==> src/rtl/picorv32_pkg.sv <==
// Shared types and constants for the picorv32 issue stage and its queues.
package picorv32_pkg;

  localparam int PIPE_LAT   = 2;
  localparam int TAG_W_DFLT = 4;

  typedef struct packed {
    logic [31:0]           instr;
    logic [31:0]           a;
    logic [31:0]           b;
    logic [TAG_W_DFLT-1:0] tag;
  } issue_entry_t;

  typedef struct packed {
    logic [31:0]           result;
    logic [TAG_W_DFLT-1:0] tag;
  } ret_entry_t;

endpackage

==> src/rtl/picorv32_sync_fifo.sv <==
// Synchronous FIFO with occupancy count; callers never push when full or pop when empty.
module picorv32_sync_fifo #(
  parameter int WIDTH = 8,
  parameter int DEPTH = 4,
  localparam int AW   = $clog2(DEPTH)
) (
  input  logic             clk,
  input  logic             rst_n,
  input  logic             push,
  input  logic [WIDTH-1:0] push_data,
  input  logic             pop,
  output logic [WIDTH-1:0] pop_data,
  output logic [AW:0]      count
);

  logic [WIDTH-1:0] mem [DEPTH];
  logic [AW-1:0]    wr_ptr;
  logic [AW-1:0]    rd_ptr;

  always_ff @(posedge clk) begin
    if (!rst_n) begin
      wr_ptr <= '0;
      rd_ptr <= '0;
      count  <= '0;
    end else begin
      if (push) wr_ptr <= wr_ptr + 1'b1;
      if (pop)  rd_ptr <= rd_ptr + 1'b1;
      count <= count + (AW+1)'(push) - (AW+1)'(pop);
    end
  end

  // Storage carries no reset; stale contents are hidden by the pointers.
  always_ff @(posedge clk) begin
    if (push) mem[wr_ptr] <= push_data;
  end

  assign pop_data = mem[rd_ptr];

endmodule

==> src/rtl/picorv32_issue_stage.sv <==
// Credit-based feeder for picorv32_pipeline: queues requests, skews instr/operands, returns tagged results.
// Optional PICORV32_ISSUE_PERF_EN adds perf_issued / perf_stall counters.
module picorv32_issue_stage
  import picorv32_pkg::*;
#(
  parameter int Q_DEPTH   = 4,
  parameter int RET_DEPTH = 4,
  parameter int TAG_W     = TAG_W_DFLT
) (
  input  logic             clk,
  input  logic             rst_n,
  input  logic             in_valid,
  output logic             in_ready,
  input  logic [31:0]      in_instr,
  input  logic [31:0]      in_a,
  input  logic [31:0]      in_b,
  input  logic [TAG_W-1:0] in_tag,
  output logic [31:0]      pipe_instr,
  output logic [31:0]      pipe_a,
  output logic [31:0]      pipe_b,
  input  logic [31:0]      pipe_result,
  output logic             out_valid,
  input  logic             out_ready,
  output logic [31:0]      out_result,
  output logic [TAG_W-1:0] out_tag
`ifdef PICORV32_ISSUE_PERF_EN
  ,
  output logic [31:0]      perf_issued,
  output logic [31:0]      perf_stall
`endif
);

  localparam int QW = $clog2(Q_DEPTH);
  localparam int RW = $clog2(RET_DEPTH);

  issue_entry_t     in_entry;
  issue_entry_t     q_head;
  logic [QW:0]      q_count;
  logic             q_push;
  logic             q_empty;

  ret_entry_t       ret_in;
  ret_entry_t       ret_head;
  logic [RW:0]      ret_count;
  logic             ret_pop;
  logic             ret_full;

  logic             vld_p1;
  logic             vld_p2;
  logic [TAG_W_DFLT-1:0] tag_p1;
  logic [TAG_W_DFLT-1:0] tag_p2;
  logic [31:0]      a_p1;
  logic [31:0]      b_p1;

  logic [RW+1:0]    pending;
  logic             credit_ok;
  logic             issue;

  assign in_ready = (q_count < (QW+1)'(Q_DEPTH));
  assign q_push   = in_valid && in_ready;
  assign q_empty  = (q_count == '0);
  assign in_entry = '{instr: in_instr, a: in_a, b: in_b, tag: TAG_W_DFLT'(in_tag)};

  picorv32_sync_fifo #(
    .WIDTH ($bits(issue_entry_t)),
    .DEPTH (Q_DEPTH)
  ) u_in_q (
    .clk       (clk),
    .rst_n     (rst_n),
    .push      (q_push),
    .push_data (in_entry),
    .pop       (issue),
    .pop_data  (q_head),
    .count     (q_count)
  );

  // Credit counts held results plus both in-flight slots; a same-cycle return pop is ignored.
  assign pending   = (RW+2)'(ret_count) + (RW+2)'(vld_p1) + (RW+2)'(vld_p2);
  assign credit_ok = (pending < (RW+2)'(RET_DEPTH));
  assign issue     = !q_empty && credit_ok;

  // Stage p0: issue cycle, instruction word straight from the queue head.
  assign pipe_instr = issue ? q_head.instr : '0;

  always_ff @(posedge clk) begin
    if (!rst_n) begin
      vld_p1 <= 1'b0;
      vld_p2 <= 1'b0;
    end else begin
      vld_p1 <= issue;
      vld_p2 <= vld_p1;
    end
  end

  always_ff @(posedge clk) begin
    if (issue) begin
      tag_p1 <= q_head.tag;
      a_p1   <= q_head.a;
      b_p1   <= q_head.b;
    end
    tag_p2 <= tag_p1;
  end

  // Stage p1: operand cycle.
  assign pipe_a = vld_p1 ? a_p1 : '0;
  assign pipe_b = vld_p1 ? b_p1 : '0;

  // Stage p2: result capture into the return queue.
  assign ret_in  = '{result: pipe_result, tag: tag_p2};
  assign ret_pop = out_valid && out_ready;

  picorv32_sync_fifo #(
    .WIDTH ($bits(ret_entry_t)),
    .DEPTH (RET_DEPTH)
  ) u_ret_q (
    .clk       (clk),
    .rst_n     (rst_n),
    .push      (vld_p2),
    .push_data (ret_in),
    .pop       (ret_pop),
    .pop_data  (ret_head),
    .count     (ret_count)
  );

  assign ret_full   = (ret_count == (RW+1)'(RET_DEPTH));
  assign out_valid  = (ret_count != '0);
  assign out_result = out_valid ? ret_head.result : '0;
  assign out_tag    = out_valid ? TAG_W'(ret_head.tag) : '0;

  a_no_ret_overflow: assert property (@(posedge clk) disable iff (!rst_n) vld_p2 |-> !ret_full);

`ifdef PICORV32_ISSUE_PERF_EN
  always_ff @(posedge clk) begin
    if (!rst_n) begin
      perf_issued <= '0;
      perf_stall  <= '0;
    end else begin
      if (issue)                 perf_issued <= perf_issued + 32'd1;
      if (!q_empty && !credit_ok) perf_stall <= perf_stall + 32'd1;
    end
  end
`endif

endmodule
==> config.mk <==
export PLATFORM = asap7
export DESIGN_NAME = picorv32_issue_stage
export DESIGN_NICKNAME = d
export VERILOG_FILES = /design/src/rtl/picorv32_pkg.sv /design/src/rtl/picorv32_sync_fifo.sv /design/src/rtl/picorv32_issue_stage.sv
export SDC_FILE = /design/constraint.sdc
export NUM_CORES = 1
export LEC_CHECK = 0
export BUFFER_PORTS_ARGS = -buffer_cell BUFx3_ASAP7_75t_R
export CAP_MARGIN = 20
export CORE_MARGIN = 1
export CORE_UTILIZATION = 45
export CORNER = BC
export DETAILED_ROUTE_END_ITERATION = 16
export PLACE_DENSITY_LB_ADDON = 0.05
export SYNTH_ARGS = -nofsm -noshare
export SYNTH_HDL_FRONTEND = slang
export SYNTH_HIERARCHICAL = 1
export SYNTH_MINIMUM_KEEP_SIZE = 0
export SYNTH_SLANG_ARGS = --single-unit
==> constraint.sdc <==
# times in ps, capacitances in fF
create_clock -name clk -period 561 [get_ports clk]
set_input_delay 112.2 -clock clk [delete_from_list [all_inputs] [get_ports clk]]
set_output_delay 112.2 -clock clk [all_outputs]
set_load 1 [all_outputs]
==> results.yml, run 1 <==
run_status:
  status: "finished clean"
place:
  portBuffers: 269
  hpwl_mm: 6.01
  place_ws_ps: 161
  gp_congestion: 0.531
clock_tree:
  cts.root.buffer_cell: "BUFx8"
  cts_hold_buf: 0
  clock_latency_ps: 74
  tritoncts: "done"
  post-cts-setup-buffers: 0
  cts_made_buffers: 36
  post_cts_resized: 0
  clockBufferDepth: 3
  h-tree-depth: 2
  cts_num_sinks: 636
  path_clk_slew_ps: 14
final_layout:
  n_antenna_cell: 0
  layout_commonest_cell: "DFFHQNx1"
  final_cell_mix: "629 x DFFHQNx1, 493 x INVx1, 463 x AO21x1"
  syn_to_final_growth_pct: 3.91
  n_fill_cell: 5018
  layout-drive-gt1-share_pct: 29.2
  final_nets: 3714
detailed_routing:
  routed_wl_mm: 10.7
  vias: 30600
  wl_per_cell_um: 2.75
  drc: 0
  ant_nets: 0
  avgViaCountPerCell: 7.85
  dr.pass1.iters: 4
  first_iter_violations: 565
sta:
  finalSetupViolCount: 0
  rsz0062_at_grt: "false"
  hold_viol: 0
  clock.fmax_ghz: 2.17
  relSlewSlack_pct: 1.09
  finalWorstSetupSlack_ps: 101
  setup_tns_ps: 0
  drv_slew: 0
  worst_clock_skew_ps: 8.27
  worstMarginPinSlew_ps: 317
  fin_crit_ps: 460
  fin_crit_sh_pct: 82.1
global_routing:
  grt_usage_pct: 11.2
  grt_pass1_wl_mm: 16.0
  grt.overflow.total: 0
  grt_max_degree: 135
  first_global_vias: 28300
setup_path:
  cp-end-kind: "primary output"
  crit_start: "vld_p1"
  critPathKind: "register to primary output"
  critPathRequiredTime_ps: 449
  rrSetupSlack_ps: 148
  cp_max_fo: 65
  crit_path_start_kind: "register"
  r2r.worst_path.cells: 6
  reg2reg_to: "a_p1[28]"
  arrival_ps: 348
floorplanning:
  ioPinCount: 270
  die_height_um: 33.4
  start_util_pct: 45.2
  core_um2: 983
  die_w_um: 33.4
  dieArea_um2: 1120
  fp-row-count: 116
logic_synthesis:
  yosysTopAreaCellShare_pct: 41.7
  synth_fp_nets: 3701
  ys_async_sr_fraction_pct: 0
  synth-seq-area-share_pct: 41.7
  synth_ff_type: "DFFHQNx1"
  ys_ff_latch: 636
  synth_warnings: 34
  synth_area_um2: 444
  synth.distinct_cells: 30
  synth_area_leaders: "DFFHQNx1 42%, AO21x1 9.1%, OA21x2 8.6%, NOR2x1 6.0%, INVx1 4.9%"
  avgSynthCellArea_um2: 0.125
  yosysTopAreaCell: "DFFHQNx1"
  postSynthCellCount: 3563
hold_path:
  holdPathEnd: "tag_p2[3]"
  hp-start: "tag_p1[3]"
  hold_depth: 1
  min_path_type: "register to register"
pwr:
  p_per_area_nw_per_um2: 19500
  leakagePower_nw: 284
  irDropWorstVdd_mv: 4.98
job:
  maxCapViolations: 0
-- layer usage --
layer	routed length (µm)	up-vias	global-route usage, %	share of wire, %
M2	4450	16900	26.8	41
M3	5100	1553	22.7	48
M1	-	11900	-	-
M5	316	2	2.19	2.9
M7	0	-	0	0
M6	6	0	0	0.056
M4	853	202	2.75	8.0
-- state kept, by name, indices dropped and copies added (netlist names), named ones only --
name,cells
a_p1,32
b_p1,32
tag_p1,4
tag_p2,4
u_in_q/count,3
u_in_q/mem,400
u_in_q/rd_ptr,2
u_in_q/wr_ptr,2
u_ret_q/count,3
u_ret_q/mem,144
u_ret_q/rd_ptr,2
u_ret_q/wr_ptr,2
vld_p1,1
vld_p2,1
-- critical path: stages, from the launching register on --
cell and delay (ps):
DFFHQNx2 42, BUFx6f 31, INVx1 25, OA211x2 30, NOR3x2 50, AND2x2 40
BUFx3 14
-- final cells by class --
type,count,area [µm²],area share [%]
Clock buffer,53,13.1,2.83
Clock inverter,13,1.15,0.250
Inverter,501,22.1,4.79
Multi-Input combinational cell,2095,203,44.0
Sequential cell,636,186,40.2
Tap cell,291,8.49,1.84
Timing Repair Buffer,306,28.1,6.08
-- cell families after synthesis --
kind of cell    Yosys count  synth area share (%)
fa+ha+maj                 2                0.0919
xor+xnor                 10                 0.361
simple gates            953                  20.0
compound gates         1130                  25.2
flops                   636                  41.7
buf+inv                 832                  12.5
-- per-stage QoR --
step / cells / hold WS, ps / power (mW) / area, µm² / utilization [%]
floorplan: 3563 / 29.8 / 7.26 / 444 / -
global placement: 3827 / 30.7 / 7.71 / 447 / 45.5
detailed placement: 3828 / 30.6 / 7.74 / 447 / 45.5
CTS: 3894 / 31.1 / 9.01 / 461 / 47.0
global route: 3895 / 32.4 / 9.29 / 462 / 47.0
finish: 3895 / 30.8 / 9.00 / 462 / 47.0
-- worst max path at each step --
stage                        endpoint  depth (start not counted)  slack [ps]
finish                 pipe_instr[26]                          6         101
floorplan             u_in_q/count[2]                          9         262
detailed placement  u_in_q/mem[2][48]                          7         161
global route           pipe_instr[26]                          6          83
CTS                    pipe_instr[27]                          6          98
global placement    u_in_q/mem[2][50]                          7         166
-- power breakdown --
| group | total (mW) | switching [mW] | internal, mW |
|---|---|---|---|
| logic | 3.95 | 1.76 | 2.19 |
| registers | 3.76 | 0.575 | 3.18 |
| clock network | 1.29 | 0.641 | 0.653 |
| total | 9.00 | 2.97 | 6.02 |
-- cells in the mapped netlist (34+ instances only) --
master,n
BUFx2,188
OAI21x1,102
OR3x1,41
OR4x1,204
DFFHQNx1,636
AO21x2,47
AND2x2,82
AO21x1,463
INVx1,496
BUFx3,70
BUFx6f,34
OA211x2,137
NOR2x1,303
OA21x2,376
NAND2x1,175
AND4x1,136
(Power assumes the default switching activity.)
==> run 2, diff against run 1 <==
==> constraint.sdc (replaced) <==
# times in ps, capacitances in fF
create_clock -name clk -period 390 [get_ports clk]
set_input_delay 78 -clock clk [delete_from_list [all_inputs] [get_ports clk]]
set_output_delay 78 -clock clk [all_outputs]
set_load 1 [all_outputs]
==> results.yml, run 2 (same netlist as run 1, synthesis figures left out) <==
hold_path:
  min_path_type: "input pin to register"
clock_tree:
  post_cts_resized: 0
  tritoncts: "done"
  clockBufferDepth: 3
  h-tree-depth: 2
  cts_hold_buf: 0
  post-cts-setup-buffers: 0
  cts_num_sinks: 636
  path_clk_slew_ps: 17
  clock_latency_ps: 72
  cts_made_buffers: 36
  cts.root.buffer_cell: "BUFx8"
final_layout:
  layout-drive-gt1-share_pct: 29.6
  postLayoutCoreUtil_pct: 47.3
  n_antenna_cell: 0
  final_nets: 3737
  reg_top3: "u_in_q/mem: 400 flops, u_ret_q/mem: 144 flops"
  final_cell_mix: "629 x DFFHQNx1, 493 x INVx1, 463 x AO21x1"
  syn_to_final_growth_pct: 4.60
  layout_commonest_cell: "DFFHQNx1"
  largest-register: "u_in_q/mem"
  largest_reg_flops: 400
  final_cells: 3915
floorplanning:
  ioPinCount: 270
  die_w_um: 33.4
  start_util_pct: 45.2
  core_um2: 983
  dieArea_um2: 1120
  fp-row-count: 116
  die_height_um: 33.4
pwr:
  leakagePower_nw: 289
  clkPwrFrac_pct: 14.7
  p_seq_share_pct: 41.4
  p_per_area_nw_per_um2: 28000
  combPwrFrac_pct: 43.8
  irDropWorstVdd_mv: 8.21
  p_sw_mw: 4.28
  p_int_mw: 8.71
  finalPower_mw: 13.0
  sw_frac_of_total_pct: 33.0
sta:
  clock.fmax_ghz: 2.63
  fin_crit_ps: 380
  worstMarginPinSlew_ps: 203
  worst_clock_skew_ps: 6.67
  relSlewSlack_pct: 36.6
  rsz0062_at_grt: "false"
  drv_slew: 0
  finalSetupViolCount: 0
  fin_crit_sh_pct: 97.5
  hold_viol: 0
  setup_tns_ps: 0
global_routing:
  first_global_vias: 28300
  grt_max_degree: 102
  grt_pass1_wl_mm: 16.1
  grt.overflow.total: 0
  grt_usage_pct: 11.2
detailed_routing:
  ant_nets: 0
  wl_m3_mm: 5.21
  vias: 30600
  wl_m2_mm: 4.47
  dr.pass1.iters: 4
  first_iter_violations: 570
  wl_per_cell_um: 2.76
  wl_m4_um: 846
  avgViaCountPerCell: 7.82
  routed_wl_mm: 10.8
  drc: 0
place:
  portBuffers: 269
  gp_congestion: 0.533
  dp.cells: 3852
  hpwl_mm: 6.11
job:
  maxCapViolations: 0
run_status:
  status: "finished clean"
setup_path:
  critPathRequiredTime_ps: 312
  arrival_ps: 302
  cp_max_fo: 56
  critPathKind: "register to primary output"
  cp-end-kind: "primary output"
  crit_path_start_kind: "register"
## run 2: changes by cell type in the layout (fill, tap and decap cells not counted), sizes merged
cell  change
BUF      +21
INV       -1
## run 2: final timing paths
| kind | startpoint | depth (start not counted) | slack (ps) | endpoint |
|---|---|---|---|---|
| max | register | 5 | 10 | out_result[22] |
| min reg2reg | tag_p1[3] | 1 | 31 | tag_p2[3] |
| max reg2reg | u_in_q/count[1] | 10 | 94 | u_in_q/count[2] |
| min | in_b[2] | 2 | 19 | u_in_q/mem[0][6] |
## run 2: critical path: stages (launching register included)
cell      delay [ps]
DFFHQNx3          79
BUFx24            39
OA211x2           39
AO21x1            17
AND2x2            16
BUFx3             13
## run 2: layer usage
layer	vias to the layer above	global-route usage (%)	part of all wire, %
M2	17000	26.5	41
M7	-	0	0
M6	0	0	0
M4	199	2.76	7.8
M3	1482	23.3	48
M5	0	1.92	2.6
M1	11900	-	-
## run 2: metrics by stage
step	worst slack, ps	hold slack (ps)	area, µm²
6_report	9.81	19.0	465
5_1_grt	6.98	13.1	465
4_1_cts	18.4	12.2	465
3_5_place_dp	92.9	30.4	450
3_3_place_gp	95.6	30.6	450
2_1_floorplan	104	29.8	444
## run 2: final cells by class
type,instances,area (µm²)
Multi-Input combinational cell,2095,203
Timing Repair Buffer,329,30.7
Clock buffer,51,13.6
Fill cell,5170,518
Inverter,501,22.1
Clock inverter,12,1.05
Tap cell,291,8.49
Sequential cell,636,186
## run 2: power by group through the flow
stage | clock network [mW] | registers, mW | logic, mW
finish | 1.91 | 5.39 | 5.70
global route | 2.00 | 5.45 | 5.96
CTS | 1.93 | 5.39 | 5.69
detailed placement | 0 | 5.48 | 5.67
global placement | 0 | 5.47 | 5.64
floorplan | 0 | 5.37 | 5.07
==> run 3, diff against run 2 <==
--- a/config.mk
+++ b/config.mk
@@ -5,7 +5,7 @@
 export SDC_FILE = /design/constraint.sdc
 export NUM_CORES = 1
 export LEC_CHECK = 0
-export BUFFER_PORTS_ARGS = -buffer_cell BUFx3_ASAP7_75t_R
+export BUFFER_PORTS_ARGS = -buffer_cell BUFx4_ASAP7_75t_R
 export CAP_MARGIN = 20
 export CORE_MARGIN = 1
 export CORE_UTILIZATION = 45
==> results.yml, run 3 (same netlist as run 1, synthesis figures left out) <==
run_status:
  status: "finished clean"
setup_path:
  reg2reg_to: "a_p1[4]"
  rrSetupSlack_ps: 77
  cp_cell_sequence: "INVx2 > OA211x2 > AO21x1 > AND2x2 > BUFx4"
  cpPeakStageDelay_ps: 61
  slowest_stage: "OA211x2"
  arrival_ps: 293
  critPathRequiredTime_ps: 312
  critPathKind: "register to primary output"
  crit_path_start_kind: "register"
  cp_max_fo: 59
  r2r.worst_path.cells: 6
  cp-end-kind: "primary output"
detailed_routing:
  first_iter_violations: 630
  routed_wl_mm: 10.8
  drc: 0
  avgViaCountPerCell: 7.84
  wl_per_cell_um: 2.75
  vias: 30700
  dr.pass1.iters: 4
  ant_nets: 0
global_routing:
  use_m2_pct: 26.7
  grt.overflow.total: 0
  use_m4_pct: 3.04
  grt_max_degree: 102
  grt_usage_pct: 11.2
  grt_pass1_wl_mm: 16.0
  top_usage_layer: "M2"
  first_global_vias: 27800
  grtUsagem3_pct: 22.7
pwr:
  irDropWorstVdd_mv: 8.12
  p_per_area_nw_per_um2: 27900
  leakagePower_nw: 289
  finalPower_mw: 13.0
final_layout:
  postLayoutCoreUtil_pct: 47.6
  final_cells: 3913
  final_cell_mix: "629 x DFFHQNx1, 493 x INVx1, 463 x AO21x1"
  layout-drive-gt1-share_pct: 29.5
  layout_commonest_cell: "DFFHQNx1"
  n_antenna_cell: 0
  largest-register: "u_in_q/mem"
  final_nets: 3735
  syn_to_final_growth_pct: 5.37
  final_area_um2: 468
  largest_reg_flops: 400
  reg_top3: "u_in_q/mem: 400 flops, u_ret_q/mem: 144 flops"
clock_tree:
  path_clk_slew_ps: 16
  clockBufferDepth: 3
  cts.root.buffer_cell: "BUFx8"
  tritoncts: "done"
  cts_made_buffers: 35
  cts_num_sinks: 636
  post-cts-setup-buffers: 0
  post_cts_resized: 0
  clock_latency_ps: 72
  cts_hold_buf: 0
  h-tree-depth: 2
sta:
  fin_crit_sh_pct: 95.1
  hold_viol: 0
  setup_tns_ps: 0
  fin_crit_ps: 371
  finalWorstSetupSlack_ps: 19.3
  worstMarginPinSlew_ps: 215
  relSlewSlack_pct: 32.8
  worst_clock_skew_ps: 7.69
  rsz0062_at_grt: "false"
  finalSetupViolCount: 0
  clock.fmax_ghz: 2.70
  finalHoldWorstSlack_ps: 24.2
  drv_slew: 0
floorplanning:
  ioPinCount: 270
  die_w_um: 33.4
  dieArea_um2: 1120
  start_util_pct: 45.2
  die_height_um: 33.4
  fp-row-count: 116
  core_um2: 983
place:
  place_ws_ps: 88.7
  dp.cells: 3850
  hpwl_mm: 6.19
  gp_congestion: 0.549
  portBuffers: 269
  dpl_cell_area_um2: 453
hold_path:
  hold_depth: 2
  min_path_type: "input pin to register"
  holdPathEnd: "u_in_q/mem[0][88]"
  hp-start: "in_instr[20]"
job:
  maxCapViolations: 0
## run 3: changes by cell type in the layout (fill, tap and decap cells not counted), sizes merged
cell  change
INV       -7
BUF       +5
## run 3: cell type report
cell class / instances / area [µm²]
clock inverter: 5 / 0.394
sequential: 636 / 186
clock buffer: 57 / 14.2
inverter: 501 / 22.1
fill: 5082 / 515
tap: 291 / 8.49
multi-input combinational: 2095 / 203
timing repair buffer: 328 / 34.1
## run 3: routing by layer
| metal | wire length, µm | up-vias |
|---|---|---|
| M1 | - | 11900 |
| M2 | 4420 | 16900 |
| M3 | 5140 | 1617 |
| M4 | 934 | 191 |
| M5 | 254 | 0 |
| M6 | 0 | 0 |
| M7 | 0 | - |
## run 3: worst max-delay path by stage
stage          cells past startpoint                 to  slack, ps        startpoint
6_report                           5     pipe_instr[28]         19          register
2_1_floorplan                     12    u_in_q/count[2]        104  u_ret_q/count[1]
3_3_place_gp                       6  u_in_q/mem[0][12]         94          in_valid
4_1_cts                            7     pipe_instr[31]         16   u_in_q/count[1]
5_1_grt                            5     pipe_instr[27]          6          register
3_5_place_dp                       6  u_in_q/mem[0][17]         89          in_valid
## run 3: where the power goes
group	switching (mW)	internal, mW	total, mW
logic	2.57	3.21	5.77
clock network	0.886	1.01	1.90
registers	0.790	4.58	5.37
## run 3: worst max-delay path: cells and delay by family, from the launching register on
kind	cells	cell delay, ps
flip-flops	1	46
AO/OA/AOI/OAI	2	78
AND/OR/NAND/NOR	1	15
buffers and inverters	2	67
